### src/rtl/bin2bcd_seq.sv
// Sequential double-dabble binary-to-BCD converter, one input bit per clock,
// with valid/ready handshakes on the input and result sides.
module bin2bcd_seq #(
  parameter int W = 14,
  parameter int D = 4
) (
  input  logic                      clk,
  input  logic                      rst,
  input  logic                      in_valid,
  output logic                      in_ready,
  input  logic [W-1:0]              bin,
  output logic                      out_valid,
  input  logic                      out_ready,
  output logic [4*D-1:0]            bcd,
  output logic                      ovf,
  output logic [$clog2(D+1)-1:0]    ndig,
  output logic                      busy
);

  localparam int CW = $clog2(W+1);
  localparam int NW = $clog2(D+1);

  typedef enum logic [1:0] {IDLE, SHIFT, DONE} state_t;

  state_t         state_reg, state_next;
  logic [W-1:0]   bin_reg, bin_next;
  logic [4*D-1:0] bcd_reg, bcd_next;
  logic           ovf_reg, ovf_next;
  logic [CW-1:0]  cnt_reg, cnt_next;
  logic [4*D-1:0] adj;

  // Add-3 on every digit >= 5; the 4-bit result never carries into a neighbour.
  genvar gi;
  generate
    for (gi = 0; gi < D; gi++) begin : g_adj
      assign adj[4*gi +: 4] = (bcd_reg[4*gi +: 4] >= 4'd5) ?
                              bcd_reg[4*gi +: 4] + 4'd3 : bcd_reg[4*gi +: 4];
    end
  endgenerate

  always_ff @(posedge clk) begin
    if (rst) begin
      state_reg <= IDLE;
      bin_reg   <= '0;
      bcd_reg   <= '0;
      ovf_reg   <= 1'b0;
      cnt_reg   <= '0;
    end else begin
      state_reg <= state_next;
      bin_reg   <= bin_next;
      bcd_reg   <= bcd_next;
      ovf_reg   <= ovf_next;
      cnt_reg   <= cnt_next;
    end
  end

  always_comb begin
    state_next = state_reg;
    bin_next   = bin_reg;
    bcd_next   = bcd_reg;
    ovf_next   = ovf_reg;
    cnt_next   = cnt_reg;
    case (state_reg)
      IDLE: begin
        if (in_valid) begin
          bin_next   = bin;
          bcd_next   = '0;
          ovf_next   = 1'b0;
          cnt_next   = CW'(W);
          state_next = SHIFT;
        end
      end
      SHIFT: begin
        // A bit shifted out of the top digit means the value is >= 10^D.
        bcd_next = {adj[4*D-2:0], bin_reg[W-1]};
        bin_next = bin_reg << 1;
        ovf_next = ovf_reg | adj[4*D-1];
        cnt_next = cnt_reg - CW'(1);
        if (cnt_reg == CW'(1))
          state_next = DONE;
      end
      DONE: begin
        if (out_ready)
          state_next = IDLE;
      end
      default: state_next = IDLE;
    endcase
  end

  always_comb begin
    ndig = NW'(1);
    for (int i = 0; i < D; i++) begin
      if (bcd_reg[4*i +: 4] != 4'd0)
        ndig = NW'(i + 1);
    end
  end

  assign in_ready  = (state_reg == IDLE);
  assign out_valid = (state_reg == DONE);
  assign busy      = (state_reg == SHIFT) || (state_reg == DONE);
  assign bcd       = bcd_reg;
  assign ovf       = ovf_reg;

endmodule

### config.mk
export PLATFORM = ihp-sg13g2
export DESIGN_NAME = bin2bcd_seq
export DESIGN_NICKNAME = d
export VERILOG_FILES = /design/src/rtl/bin2bcd_seq.sv
export SDC_FILE = /design/constraint.sdc
export NUM_CORES = 1
export LEC_CHECK = 0
export BUFFER_PORTS_ARGS = -buffer_cell sg13g2_buf_4
export CORE_MARGIN = 20
export CORE_UTILIZATION = 25
export CTS_CLUSTER_DIAMETER = 100
export DETAILED_ROUTE_END_ITERATION = 12
export RECOVER_POWER = 100
export SLEW_MARGIN = 20
export SYNTH_ARGS = -nofsm -noshare
export SYNTH_HDL_FRONTEND = slang
export SYNTH_SLANG_ARGS = --single-unit
export TNS_END_PERCENT = 100
### constraint.sdc
create_clock -name clk -period 1.4 [get_ports clk]
set_input_delay 0.07 -clock clk [delete_from_list [all_inputs] [get_ports clk]]
set_output_delay 0.07 -clock clk [all_outputs]
set_load 0.05 [all_outputs]
### ihp-sg13g2_excerpts/config.mk
# From ihp-sg13g2/config.mk (excerpt)
# A value set with ?= is a default, which the design's own settings replace.
export DONT_USE_CELLS += \
sg13g2_lgcp_1 \
sg13g2_sighold \
sg13g2_slgcp_1 \
sg13g2_dfrbp_2
export IO_PLACER_V ?= Metal2
export IO_PLACER_H ?= Metal3
export MIN_ROUTING_LAYER    ?= Metal2
export MAX_ROUTING_LAYER    ?= Metal5
### ihp-sg13g2_excerpts/tech.lef
# From ihp-sg13g2/lef/sg13g2_tech.lef (excerpt)
LAYER Metal2
  TYPE ROUTING ;
  DIRECTION VERTICAL ;
  PITCH 0.48 ;
  WIDTH 0.20 ;
END Metal2
LAYER Metal3
  TYPE ROUTING ;
  DIRECTION HORIZONTAL ;
  PITCH 0.42 ;
  WIDTH 0.20 ;
END Metal3
LAYER Metal4
  TYPE ROUTING ;
  DIRECTION VERTICAL ;
  PITCH 0.48 ;
  WIDTH 0.20 ;
END Metal4
LAYER Metal5
  TYPE ROUTING ;
  DIRECTION HORIZONTAL ;
  PITCH 0.42 ;
  WIDTH 0.20 ;
END Metal5
# From ihp-sg13g2/lef/sg13g2_stdcell.lef (excerpt)
SITE CoreSite
  CLASS CORE ;
  SIZE 0.48 BY 3.78 ;
END CoreSite
### ihp-sg13g2_excerpts/setRC.tcl
# From ihp-sg13g2/setRC.tcl (excerpt)
# Resistance in kohm and capacitance in pF, per um of wire. Final timing uses extracted values instead.
set_layer_rc -layer Metal2 -resistance 2.53519E-03 -capacitance 1.69121E-04
set_layer_rc -layer Metal3 -resistance 1.54329E-03 -capacitance 1.82832E-04
set_layer_rc -layer Metal4 -resistance 6.31424E-04 -capacitance 1.66454E-04
set_layer_rc -layer Metal5 -resistance 6.84051E-04 -capacitance 8.57431E-05
set_wire_rc -signal -resistance 2.07259E-03 -capacitance 1.73072E-04
set_wire_rc -clock -resistance 2.48603E-03 -capacitance 1.44812E-04
### ihp-sg13g2_excerpts/cells.lib
/* Excerpt of the cell library that the flow read, with its values unchanged. Cells: for some kinds
   of gate, the type with the most total area after synthesis of run 1. Some cells of the worst
   setup path after synthesis of run 1 are included. Some of that path's arcs have their delay
   table, in full. Where several tables fit an arc's edges, the slowest sets its delay; tables that
   set no delay on this path are left out. Further tables are examples, with their first few index
   points only. Other cells, attributes and tables are omitted. */
/* ihp-sg13g2/lib/sg13g2_stdcell_typ_1p20V_25C.lib */
library (sg13g2_stdcell_typ_1p20V_25C) {
  delay_model : table_lookup;
  capacitive_load_unit (1,pf);
  leakage_power_unit : "1pW";
  time_unit : "1ns";
  voltage_unit : "1V";
  nom_temperature : 25;
  nom_voltage : 1.2;
  operating_conditions (sg13g2_stdcell_typ_1p20V_25C) {
    process : 1;
    temperature : 25;
    voltage : 1.2;
  }
  lu_table_template (TIMING_DELAY_7x7ds1) {
    variable_1 : input_net_transition;
    variable_2 : total_output_net_capacitance;
  }
  power_lut_template (passive_POWER_7x1ds1) {
    variable_1 : input_transition_time;
  }
  cell (sg13g2_a21oi_1) {
    area : 9.072;
    pin (Y) {
      direction : "output";
      function : "!((A1*A2)+B1)";
      max_capacitance : 0.3;
      timing () {
        related_pin : "B1";
        timing_sense : negative_unate;
        timing_type : combinational;
        when : "(A1 * !A2)";
        cell_rise (TIMING_DELAY_7x7ds1) {
          index_1 ("0.0186, 0.0966, 0.174, 0.3294, 0.6408, 1.263, 2.5074");
          index_2 ("0.001, 0.0234, 0.039, 0.0648, 0.108, 0.18, 0.3");
          values ( \
            "0.0442518, 0.177882, 0.26846, 0.41776, 0.667508, 1.08338, 1.7764", \
            "0.0714742, 0.213119, 0.303945, 0.453705, 0.703854, 1.11994, 1.81422", \
            "0.0880628, 0.246723, 0.338496, 0.488213, 0.738568, 1.15557, 1.84807", \
            "0.110441, 0.306734, 0.407092, 0.56081, 0.811394, 1.22783, 1.92065", \
            "0.141166, 0.397947, 0.520893, 0.695059, 0.958079, 1.3774, 2.0701", \
            "0.181362, 0.523613, 0.681658, 0.900786, 1.2082, 1.66193, 2.36418", \
            "0.233712, 0.687653, 0.901985, 1.1898, 1.58521, 2.13159, 2.91669" \
          );
        }
      }
    }
    pin (A1) {
      direction : "input";
      capacitance : 0.00301392;
    }
    pin (A2) {
      direction : "input";
      capacitance : 0.00304949;
    }
    pin (B1) {
      direction : "input";
      capacitance : 0.00287829;
    }
  }
  cell (sg13g2_a221oi_1) {
    area : 14.5152;
    cell_leakage_power : 157.856;
    pin (Y) {
      direction : "output";
      function : "!((A1*A2)+(B1*B2)+C1)";
      max_capacitance : 0.3;
    }
    pin (A1) {
      direction : "input";
      capacitance : 0.00296655;
    }
    pin (A2) {
      direction : "input";
      capacitance : 0.00300247;
    }
    pin (B1) {
      direction : "input";
      capacitance : 0.00292453;
    }
    pin (B2) {
      direction : "input";
      capacitance : 0.00302059;
    }
    pin (C1) {
      direction : "input";
      capacitance : 0.0028559;
    }
  }
  cell (sg13g2_dfrbpq_1) {
    area : 48.9888;
    cell_leakage_power : 510.516;
    pin (Q) {
      direction : "output";
      function : "IQ";
      max_capacitance : 0.3;
      timing () {
        related_pin : "CLK";
        timing_sense : non_unate;
        timing_type : rising_edge;
        cell_fall (TIMING_DELAY_7x7ds1) {
          index_1 ("0.0186, 0.0966, 0.174, 0.3294, 0.6408, 1.263, 2.5074");
          index_2 ("0.001, 0.0234, 0.039, 0.0648, 0.108, 0.18, 0.3");
          values ( \
            "0.154285, 0.209118, 0.243731, 0.300859, 0.396453, 0.555453, 0.820278", \
            "0.191894, 0.246853, 0.281603, 0.338701, 0.434144, 0.593605, 0.857955", \
            "0.217177, 0.272107, 0.306819, 0.363899, 0.459339, 0.618299, 0.883161", \
            "0.253708, 0.308658, 0.343414, 0.400468, 0.495945, 0.654813, 0.919667", \
            "0.304544, 0.359502, 0.394272, 0.451322, 0.546755, 0.705678, 0.97054", \
            "0.373717, 0.428682, 0.463415, 0.520528, 0.615938, 0.774976, 1.03977", \
            "0.460282, 0.51517, 0.549932, 0.607023, 0.702482, 0.861511, 1.12629" \
          );
        }
      }
    }
    pin (CLK) {
      direction : "input";
      capacitance : 0.00276968;
      internal_power () {
        rise_power (passive_POWER_7x1ds1) {
          index_1 ("0.0186, 0.0966, 0.174");
          values ( \
            "0.0110468, 0.0106605, 0.0106869" \
          );
        }
      }
    }
    pin (D) {
      direction : "input";
      capacitance : 0.00141962;
    }
    pin (RESET_B) {
      direction : "input";
      capacitance : 0.00508666;
    }
    ff (IQ,IQN) {
      clear : "RESET_B'";
      clocked_on : "CLK";
      next_state : "D";
    }
  }
  cell (sg13g2_nand2_1) {
    area : 7.2576;
    cell_leakage_power : 81.2456;
    pin (Y) {
      direction : "output";
      function : "!(A*B)";
      max_capacitance : 0.3;
    }
    pin (A) {
      direction : "input";
      capacitance : 0.00288593;
    }
    pin (B) {
      direction : "input";
      capacitance : 0.00297812;
    }
  }
  cell (sg13g2_o21ai_1) {
    area : 9.072;
    cell_leakage_power : 126.64;
    pin (Y) {
      direction : "output";
      function : "!((A1+A2)*B1)";
      max_capacitance : 0.3;
    }
    pin (A1) {
      direction : "input";
      capacitance : 0.00337155;
    }
    pin (A2) {
      direction : "input";
      capacitance : 0.0033406;
    }
    pin (B1) {
      direction : "input";
      capacitance : 0.00320963;
    }
  }
}
; Word-level counts from Yosys, hierarchy flattened
; Cells that the tools add are included.
[word_totals]
register_bits = 37
wordCells = 48
output_inout_bits = 23
input_bits = 18
[op_classes]
n_lt_le_gt_ge = 4
eq_ne = 6
mux = 19
n_bitwise = 1
addsub = 5
reduce_logical = 8
[op_table]
columns = op, n
row1 = 16-bit one-hot mux with 2 select lines, 1
row2 = 14-bit one-hot mux with 2 select lines, 1
row3 = 4-bit two-way mux, 5
row4 = 4-bit by 2-bit adder with 4-bit output (second input constant), 4
row5 = 4-bit by 3-bit >= comparator with 1-bit output (second input constant), 4
row6 = 16-bit two-way mux, 1
row7 = 14-bit two-way mux, 1
row8 = 4-bit nonzero test, 3
row9 = 2-bit two-way mux, 4
row10 = 4-bit one-hot mux with 2 select lines, 1
row11 = 3-bit two-way mux, 2
row12 = 2-bit one-hot mux with 3 select lines, 1
row13 = 4-bit by 1-bit equality test with 1-bit output (second input constant), 1
row14 = 2-bit != test (second input constant), 2
row15 = 4-bit by 1-bit subtractor with 4-bit output (second input constant), 1
row16 = 3-bit AND reduction, 1
row17 = 2-bit by 1-bit equality test with 1-bit output (second input constant), 1
row18 = 2-bit equality test (second input constant), 1
row19 = 2-bit zero test, 1
row20 = 2-bit by 1-bit != test with 1-bit output (second input constant), 1
row21 = 1-bit one-hot mux with 2 select lines, 1
row22 = 2-bit AND reduction, 1
row23 = 2-bit nonzero test, 1
row24 = 1-bit logical OR, 1
row25 = other kinds (2), 2

; Depth between registers and ports, before layout
; Gate-level depths: netlist of run 1.
[logic_depth]
word_depth = 4
mapped_depth = 5
mapped_depth_nobuf = 4

; Worst setup path after synthesis of run 1
; Ideal clock, no wire load.
[synth_timing]
kind = register to output
from = reg bcd_reg[12], in the netlist bcd[12]
to = out ndig[0]
arrival_ns = 1.242
setup_slack_ns = 0.088
n_path_buf = 0
path_stages_with_launch = 4
required_time_ns = 1.330
cell_sequence = dfrbpq_1 -> nor2_1 -> nand2_1 -> a21oi_1
[synth_via]
elab_chain_cells = 2
[synth_rtl]
columns = item, line_no
row1 = "start, declared", 27  ; logic [4*D-1:0] bcd_reg, bcd_next;
row2 = "start signal, assigned", 51  ; bcd_reg <= bcd_next;
row3 = 4-bit nonzero test, 93  ; if (bcd_reg[4*i +: 4] != 4'd0)
row4 = 3-bit two-way mux, 93
row5 = "end, declared", 16  ; output logic [$clog2(D+1)-1:0] ndig,
; Every way passes these cells.

; Worst setup path in the final report of run 1
[layout_timing]
from = reg state_reg[0]
to = out busy
[layout_via]
elab_chain_cells = 2
word_cells_on_any_way = 3
classes_between = 2 x eq/ne / 1 x reduce/logical
[layout_rtl]
columns = item, line_no
row1 = "start, declared", 25  ; state_t state_reg, state_next;
row2 = "start signal, assigned", 49  ; state_reg <= state_next;
row3 = 2-bit by 1-bit equality test with 1-bit output or 2-bit equality test (tied branches), 100  ; assign busy = (state_reg == SHIFT) || (state_reg == DONE);
row4 = 1-bit logical OR (*), 100
row5 = "end, declared", 17  ; output logic busy
; Every way passes the cells marked *; elsewhere a longest branch is shown, timed or not.

; Cells and area after synthesis of run 1, for the excerpt's cell types
[synth_cells_by_type]
columns = cell_type, n, total_area_um2
row1 = dfrbpq_1, 37, 1812.6
row2 = a221oi_1, 14, 203.2
row3 = nand2_1, 28, 203.2
row4 = o21ai_1, 22, 199.6
row5 = a21oi_1, 21, 190.5
row6 = other types (26), 104, 955.7
row7 = all cells, 226, 3564.8

; Slew, load and delay along the worst setup path after synthesis of run 1
; Ideal clock, no wire load.
[synth_path_start]
kind = register to output
launch_clk_at_ns = 0.0000
[synth_path_arcs]
columns = cell_type, pins, edge_in_out, input_slew_ns, load_cap_pF, cell_delay_ns, t_out_ns
row1 = dfrbpq_1, CLK to Q, rise to fall, 0.0000, 0.0681, 0.2991, 0.2991
row2 = nor2_1, A to Y, fall to rise, 0.2118, 0.0112, 0.1552, 0.4542
row3 = nand2_1, A to Y, rise to fall, 0.1359, 0.0557, 0.3192, 0.7734
row4 = a21oi_1, B1 to Y, fall to rise, 0.3208, 0.0500, 0.4688, 1.2422
[synth_path_end]
arrival_ns = 1.2422
required_time_ns = 1.3300
setup_slack_ns = 0.0878

==> results of run 1 <==
==> worst max-delay path: cells and delay by family (launching register included) <==
kind                   cells  cell delay, ns
DFF                        1            0.24
and+or+nand+nor            2            0.29
buffers and inverters      2            0.36
==> where the power goes <==
part	total, W	switching [W]	internal [W]
logic	0.000192	0.000115	0.0000770
clock network	0.000493	0.000250	0.000242
registers	0.00151	0.0000225	0.00149
==> worst max-delay path by stage <==
| stage | start | endpoint | slack (ns) | depth (start not counted) |
|---|---|---|---|---|
| after CTS | state_reg[0] | busy | 0.25 | 4 |
| after detailed placement | state_reg[0] | bcd[10] | 0.37 | 5 |
| after global routing | state_reg[0] | busy | 0.10 | 4 |
| final | state_reg[0] | busy | 0.21 | 4 |
| after global placement | state_reg[0] | bcd[4] | 0.40 | 5 |
| after floorplan | bcd[12] | ndig[0] | 0.09 | 3 |
==> cell type report <==
cell class | count | area (um2) | area share
Tie cell | 37 | 269 | 0.0611
Sequential cell | 37 | 1810 | 0.412
Multi-Input combinational cell | 156 | 1480 | 0.337
Inverter | 21 | 116 | 0.0264
Clock buffer | 9 | 131 | 0.0297
Timing Repair Buffer | 59 | 570 | 0.130
Clock inverter | 3 | 16.3 | 0.00372
==> cell usage in the layout, fill, tap and decap left out, types with 2 or more instances in the layout <==
| cell type | netlist | routed |
|---|---|---|
| xnor2_1 | 4 | 4 |
| nor3_1 | 3 | 3 |
| nand2b_1 | 4 | 5 |
| a21oi_1 | 21 | 21 |
| nand3_1 | 7 | 7 |
| dfrbpq_1 | 37 | 37 |
| a22oi_1 | 12 | 12 |
| nor2_1 | 21 | 22 |
| a221oi_1 | 14 | 14 |
| buf_4 | 2 | 26 |
| inv_1 | 20 | 23 |
| buf_1 | 2 | 40 |
| nor4_1 | 4 | 4 |
| nand2_1 | 28 | 28 |
| nor2b_1 | 3 | 4 |
| o21ai_1 | 22 | 22 |
| tiehi | 1 | 37 |
| dlygate4sd3_1 | 0 | 2 |
| or2_1 | 3 | 3 |
==> per-stage QoR <==
step / utilization / instance area (um2) / std cells / total power [W]
6_report: 0.326 / 4390 / 322 / 0.00220
5_1_grt: 0.326 / 4390 / 322 / 0.00228
4_1_cts: 0.336 / 4540 / 320 / 0.00222
3_5_place_dp: 0.326 / 4390 / 308 / 0.00172
3_3_place_gp: 0.326 / 4390 / 308 / 0.00172
2_1_floorplan: - / 3830 / 262 / 0.00166
==> per-layer routing <==
metal / vias to the layer above / part of all wire / GRT usage
Metal1: 975 / - / -
Metal2: 793 / 0.56 / 0.105
Metal3: 11 / 0.43 / 0.0625
Metal4: 0 / 0.0053 / 0
Metal5: - / 0 / 0
==> logic make-up (layout without fill, tap and decap cells) <==
logic type / after synthesis / in the layout / synth area share
flops: 37 / 37 / 0.508
xor+xnor: 4 / 4 / 0.0163
buf+inv: 32 / 92 / 0.0707
mux: 1 / 1 / 0.00509
simple gates: 80 / 80 / 0.187
other cells: 1 / 37 / 0.00204
compound gates: 71 / 71 / 0.211
==> what timing repair did <==
action	4_1_cts	5_1_grt
endpoints found under the hold margin	0	2
setup buffers	0	0
hold buffers	0	2
==> impl_metrics.yaml, run 1 <==
clock_tree:
  clock_sinks: 37
  cts_root_buffer: "buf_4"
  cts_tree: "done"
  cts_made_buffers: 9
  ctsResizeCount: 0
  clkLatencyLatePin_ns: 0.23
  cts_max_level: 3
  cts_buffer_depth: 2
  cts.clk_slew.worst_paths_ns: 0.04
timing:
  drv_fanout: 0
  max-slew-margin-rel: 0.867
  fin_skew_ns: 0.00673
  worst_pin_slew_ns: 0.333
  rsz0062_at_grt: "false"
  drv_slew: 0
  final.setup.worst_slack_ns: 0.206
  finalSetupViolCount: 0
  setup-tns-final_ns: 0
  holdWs_ns: 0.00920
  min_period_ns: 1.19
  fmaxAchievable_mhz: 838
  post-route-period-util: 0.853
  hold_viol: 0
synthesis:
  netlist.area_leader.share: 0.508
  ys.warnings.count: 1
  synth.most_common_cell: "dfrbpq_1"
  synth.ff_latch_count: 37
  syn-cell-area_mm2: 0.00357
  yosysTopAreaCell: "dfrbpq_1"
  synthTopCellsByCount: "37 x dfrbpq_1, 28 x nand2_1, 22 x o21ai_1"
  synth_cells: 226
  ys_types: 31
  netlist_top_cells_area: "dfrbpq_1 51%, a221oi_1 5.7%, nand2_1 5.7%"
  syn_avg_cell_area_um2: 15.8
  synthFlopType: "dfrbpq_1"
  ys_seq_area_frac: 0.508
run_status:
  outcome: "complete, no violations"
power_and_ir_drop:
  p_leak_nw: 579
  ir_drop_mv: 4.82
  power_density_mw_per_mm2: 500
floorplan:
  dieArea_mm2: 0.0254
  ios: 41
  rows: 30
  tapCellCount: 0
  die_width_um: 159
  die_h_um: 159
  start_util: 0.264
  placeableCoreArea_mm2: 0.0135
cells_and_area:
  areaGrowthSynthToFinish_pct: 23.3
  fillers: 935
  antennaDiodeCount: 0
  nets: 339
  drive_above_1_share: 0.0901
  largest_reg_flops: 16
placed_design:
  gp_congestion: 0.516
  dp_hpwl_um: 5670
  dp_slack_ns: 0.368
  port_buffers: 40
critical_path:
  end_kind: "output pin"
  arrival_ns: 1.12
  slowest_delay_ns: 0.24
  cpMaxStageDelayCell: "dfrbpq_1"
  r2r_slack_ns: 0.26
  crit_type: "reg -> out"
  worstReg2RegEnd: "bcd[11]"
  crit_path_start_kind: "register"
  worstReg2RegStart: "state_reg[0]"
  crit_required_ns: 1.33
  crit_chain: "nand2b_1, buf_1, nand2b_1, buf_1"
  reg2reg_depth: 4
  cp_max_fo: 8
global_route:
  grt_start_max_net_pins: 9
  antenna_found_initial: 0
  grt_pass1_wl_um: 11600
  first_global_vias: 1845
  grt_usage: 0.0406
  overflow: 0
detailed_routing:
  wl_metal2_um: 4040
  wl_um: 7210
  post_drt_wl_per_cell_um: 22.4
  viasPerCell: 5.52
  first_pass_iters: 4
  antenna_left: 0
  drt-initial-drc-count: 57
  post-route-drc-count: 0
  wl_metal4_um: 38
  vias: 1779
  metal3WireLength_um: 3130
worst_hold_path:
  hp-start: "rst"
  min_path_cells: 2
  hold_end: "cnt_reg[1]"
  min_path_type: "in -> reg"
run:
  drv_cap: 0
(Power assumes the default switching activity.)
==> run 2: changes to the inputs <==
CORE_UTILIZATION = 29   (was 25)
GPL_TIMING_DRIVEN = 0   (was unset)
==> run 2 against run 1 <==
  * Maximum frequency decreased by 8.6%
  * Clock power barely moved
  * Critical path type is now reg -> reg
  * Sequential share of layout area fell by 0.57 points
  * Final cell count grew 1.2%
  * Combinational power is 9.9% higher
  * Die area decreased by 10%
  * Largest cell class unchanged
  * Critical endpoint is now bin_reg[11]
  * Clock skew shrank 0.00093 ns
==> impl_metrics.yaml, run 2 (synthesized netlist as in run 1, its figures left out) <==
critical_path:
  end_kind: "register"
  cp_max_fo: 8
  crit_buf_inv: 4
  crit_type: "reg -> reg"
  cp_top_family: "buffers and inverters"
  worstReg2RegStart: "state_reg[0]"
  cpMaxStageDelayCell: "dfrbpq_1"
  crit_required_ns: 1.47
  slowest_delay_ns: 0.22
  crit_chain: "buf_8, buf_1, nor2b_2, buf_8, buf_1, a21oi_1, a221oi_1"
  crit_path_start_kind: "register"
  arrival_ns: 1.38
  startpoint: "state_reg[0]"
timing:
  hold_viol: 0
  min_period_ns: 1.31
  worst_pin_slew_ns: 0.281
  drv_fanout: 0
  drv_slew: 0
  finalSetupViolCount: 0
  final.setup.worst_slack_ns: 0.0933
  holdWs_ns: 0.0187
  fmaxAchievable_mhz: 765
  post-route-period-util: 0.933
  rsz0062_at_grt: "false"
  max-slew-margin-rel: 0.888
  fin_skew_ns: 0.00580
cells_and_area:
  antennaDiodeCount: 0
  largest_reg_flops: 16
  areaGrowthSynthToFinish_pct: 25.0
  drive_above_1_share: 0.113
  layout_commonest_cell: "buf_1"
  nets: 343
  layout_common_cells: "39 x buf_1, 37 x dfrbpq_1, 37 x tiehi, 28 x nand2_1, 27 x buf_4"
floorplan:
  tapCellCount: 0
  die_h_um: 151
  dieArea_mm2: 0.0228
  rows: 28
  placeableCoreArea_mm2: 0.0117
  ios: 41
  start_util: 0.305
  die_width_um: 151
detailed_routing:
  antenna_left: 0
  wl_um: 7260
  vias: 1784
  drt-initial-drc-count: 92
  post-route-drc-count: 0
  wl_metal4_um: 104
  first_pass_iters: 4
  wl_metal2_um: 4170
  post_drt_wl_per_cell_um: 22.3
  viasPerCell: 5.47
  metal3WireLength_um: 2980
clock_tree:
  cts.clk_slew.worst_paths_ns: 0.04
  cts_made_buffers: 9
  cts_buffer_depth: 2
  cts_tree: "done"
  hold_buffers: 0
  clkLatencyLatePin_ns: 0.22
  cts_root_buffer: "buf_4"
  cts_max_level: 3
  clock_sinks: 37
placed_design:
  dp_hpwl_um: 5600
  gp_congestion: 0.481
  port_buffers: 39
  dp_slack_ns: -0.00874
global_route:
  grt_pass1_wl_um: 11400
  grt_usage: 0.0451
  overflow: 0
  grt_start_max_net_pins: 9
  first_global_vias: 1757
  antenna_found_initial: 0
power_and_ir_drop:
  p_leak_nw: 465
  ir_drop_mv: 4.96
  power_density_mw_per_mm2: 497
run_status:
  outcome: "complete, no violations"
run:
  drv_cap: 0
worst_hold_path:
  hp-start: "bin[3]"
  min_path_type: "in -> reg"
run 2: cell type report:
class                      count  area, um2
timing repair buffer          52        504
buffer                        11        123
clock inverter                 3       16.3
inverter                      21        116
fill                         779       7230
tie                           37        269
sequential                    37       1810
multi-input combinational    156       1480
clock buffer                   9        131
run 2: path summary, 6_finish.rpt:
kind	endpoint	slack, ns	cells past startpoint
hold / removal	bin_reg[3]	0.02	3
setup / recovery	bin_reg[11]	0.09	7
hold reg to reg	bin_reg[0]	0.30	2
setup reg to reg	bin_reg[11]	0.09	7
run 2: routing by layer:
layer   part of all wire  global-route usage  vias up
Metal5           0.00096                   0        -
Metal4             0.014                   0        2
Metal3              0.41              0.0646       20
Metal2              0.57               0.123      780
Metal1                 -                   -      982
run 2: where the power goes:
group	switching [W]	total, W	internal, W
combinational	0.000121	0.000211	0.0000893
clock	0.000254	0.000496	0.000242
sequential	0.0000208	0.00151	0.00149
total	0.000396	0.00222	0.00182
run 2: timing repair:
| action | 4_1_cts | 5_1_grt |
|---|---|---|
| endpoints found under the setup margin | 3 | 1 |
| setup buffers | 1 | 0 |
| gates resized for setup | 1 | 1 |
| pin swaps | 0 | 0 |
run 2: worst min-delay path, cell delays in order:
cell	delay (ns)
buf_4	0.06
nand2_1	0.03
a221oi_1	0.05
run 2: stage by stage:
step | TNS, ns | std cells | instance area [um2] | power, W | util
global route | 0 | 326 | 4460 | 0.00230 | 0.381
CTS | 0 | 326 | 4640 | 0.00224 | 0.397
global placement | 0 | 301 | 4390 | 0.00173 | 0.376
finish | 0 | 326 | 4460 | 0.00222 | 0.381
detailed placement | -0.00874 | 313 | 4480 | 0.00174 | 0.383
floorplan | 0 | 262 | 3830 | 0.00166 | -
==> run 3: changes to the inputs <==
PLACE_DENSITY_LB_ADDON = 0.2   (was unset)
==> run 3 against run 2 <==
  * Combinational power increased by 4%
  * Clock power is 0.8% higher
  * Clock-buffer cell count unchanged
  * Die area unchanged
  * Worst setup slack better by 0.034 ns
  * Critical endpoint is now cnt_reg[2]
  * Highest routed layer unchanged
==> impl_metrics.yaml, run 3 (synthesized netlist as in run 1, its figures left out) <==
timing:
  fin_skew_ns: 0.00248
  finalSetupViolCount: 0
  worst_pin_slew_ns: 0.307
  fmaxAchievable_mhz: 786
  drv_fanout: 0
  final.setup.worst_slack_ns: 0.128
  hold_viol: 0
  max-slew-margin-rel: 0.878
  rsz0062_at_grt: "false"
  drv_slew: 0
  min_period_ns: 1.27
  post-route-period-util: 0.909
floorplan:
  ios: 41
  die_width_um: 151
  tapCellCount: 0
  start_util: 0.305
  rows: 28
  die_h_um: 151
  dieArea_mm2: 0.0228
  placeableCoreArea_mm2: 0.0117
critical_path:
  arrival_ns: 1.37
  crit_end: "cnt_reg[2]"
  cp_max_fo: 8
  crit_required_ns: 1.50
  worstReg2RegStart: "state_reg[0]"
  worstReg2RegEnd: "cnt_reg[2]"
  end_kind: "register"
  crit_path_start_kind: "register"
  startpoint: "state_reg[0]"
  r2r_slack_ns: 0.13
  crit_type: "reg -> reg"
  reg2reg_depth: 7
power_and_ir_drop:
  power_density_mw_per_mm2: 495
  p_leak_nw: 462
  ir_drop_mv: 6.66
  power_w: 0.00223
detailed_routing:
  viasPerCell: 5.40
  post_drt_wl_per_cell_um: 22.7
  post-route-drc-count: 0
  wl_um: 7450
  drt-initial-drc-count: 108
  vias: 1772
  first_pass_iters: 5
  wl_metal2_um: 4010
  wl_metal4_um: 70
  antenna_left: 0
  metal3WireLength_um: 3350
run_status:
  outcome: "complete, no violations"
cells_and_area:
  layout_common_cells: "37 x dfrbpq_1, 37 x tiehi, 35 x buf_1, 29 x buf_4, 28 x nand2_1"
  areaGrowthSynthToFinish_pct: 26.4
  antennaDiodeCount: 0
  nets: 345
  fillers: 787
  largest_reg_flops: 16
  drive_above_1_share: 0.125
  final_area_mm2: 0.00451
  fin_cells: 328
clock_tree:
  clock_sinks: 37
  cts_tree: "done"
  cts.clk_slew.worst_paths_ns: 0.04
  cts_made_buffers: 9
  clkLatencyLatePin_ns: 0.23
  cts_max_level: 3
  cts_root_buffer: "buf_4"
  cts_buffer_depth: 2
placed_design:
  port_buffers: 39
  gp_congestion: 0.478
  placed_cells: 313
  dp_hpwl_um: 5650
  placed_cell_area_mm2: 0.00448
  dp_slack_ns: -0.0230
run:
  drv_cap: 0
global_route:
  first_global_vias: 1823
  grt_usage: 0.0478
  antenna_found_initial: 0
  overflow: 0
  grt_start_max_net_pins: 9
  grt_pass1_wl_um: 11700
worst_hold_path:
  min_path_type: "in -> reg"
## run 3: worst min-delay path by stage
stage / endpoint / from / cells past startpoint
floorplan: bin_reg[10] / bin[10] / 2
global placement: bin_reg[1] / bin[1] / 3
detailed placement: bin_reg[3] / bin[3] / 3
CTS: bin_reg[3] / bin[3] / 3
global route: bin_reg[8] / bin[8] / 3
finish: bin_reg[8] / bin[8] / 3
## run 3: cell type report
class / instances / area [um2] / area share
flip-flops and latches: 37 / 1810 / 0.402
multi-input cells: 156 / 1480 / 0.329
repair buffers: 54 / 546 / 0.121
tie cells: 37 / 269 / 0.0596
plain buffers: 11 / 132 / 0.0294
clock buffers: 9 / 131 / 0.0290
inverters: 21 / 116 / 0.0258
clock inverters: 3 / 16.3 / 0.00362
## run 3: repair_timing
item,4_1_cts,5_1_grt
setup endpoints to repair,7,7
hold buffers,0,2
hold endpoints to repair,0,2
setup buffers,1,0
resized for setup,2,3
## run 3: critical path, cell delays in order, from the launching register on
cell      delay (ns)
dfrbpq_1        0.21
or2_2           0.16
nand2_1         0.06
buf_4           0.10
buf_1           0.16
buf_4           0.15
buf_1           0.18
a221oi_1        0.13
## run 3: where the power goes
part / switching [W] / internal, W / total, W
registers: 0.0000215 / 0.00149 / 0.00151
clock network: 0.000258 / 0.000242 / 0.000500
logic: 0.000124 / 0.0000962 / 0.000220
total: 0.000403 / 0.00183 / 0.00223
## run 3: routing by layer
metal / vias up / track usage / part of all wire
Metal1: 991 / - / -
Metal2: 765 / 0.120 / 0.54
Metal3: 14 / 0.0766 / 0.45
Metal4: 2 / 0 / 0.0094
Metal5: - / 0 / 0.0021
## run 3: per-stage QoR
step / hold WS, ns / setup TNS [ns] / utilization
finish: 0.0168 / 0 / 0.386
global route: 0.00421 / 0 / 0.386
CTS: 0.00740 / 0 / 0.397
detailed placement: 0.251 / -0.0617 / 0.383
global placement: 0.250 / 0 / 0.376
floorplan: 0.183 / 0 / -
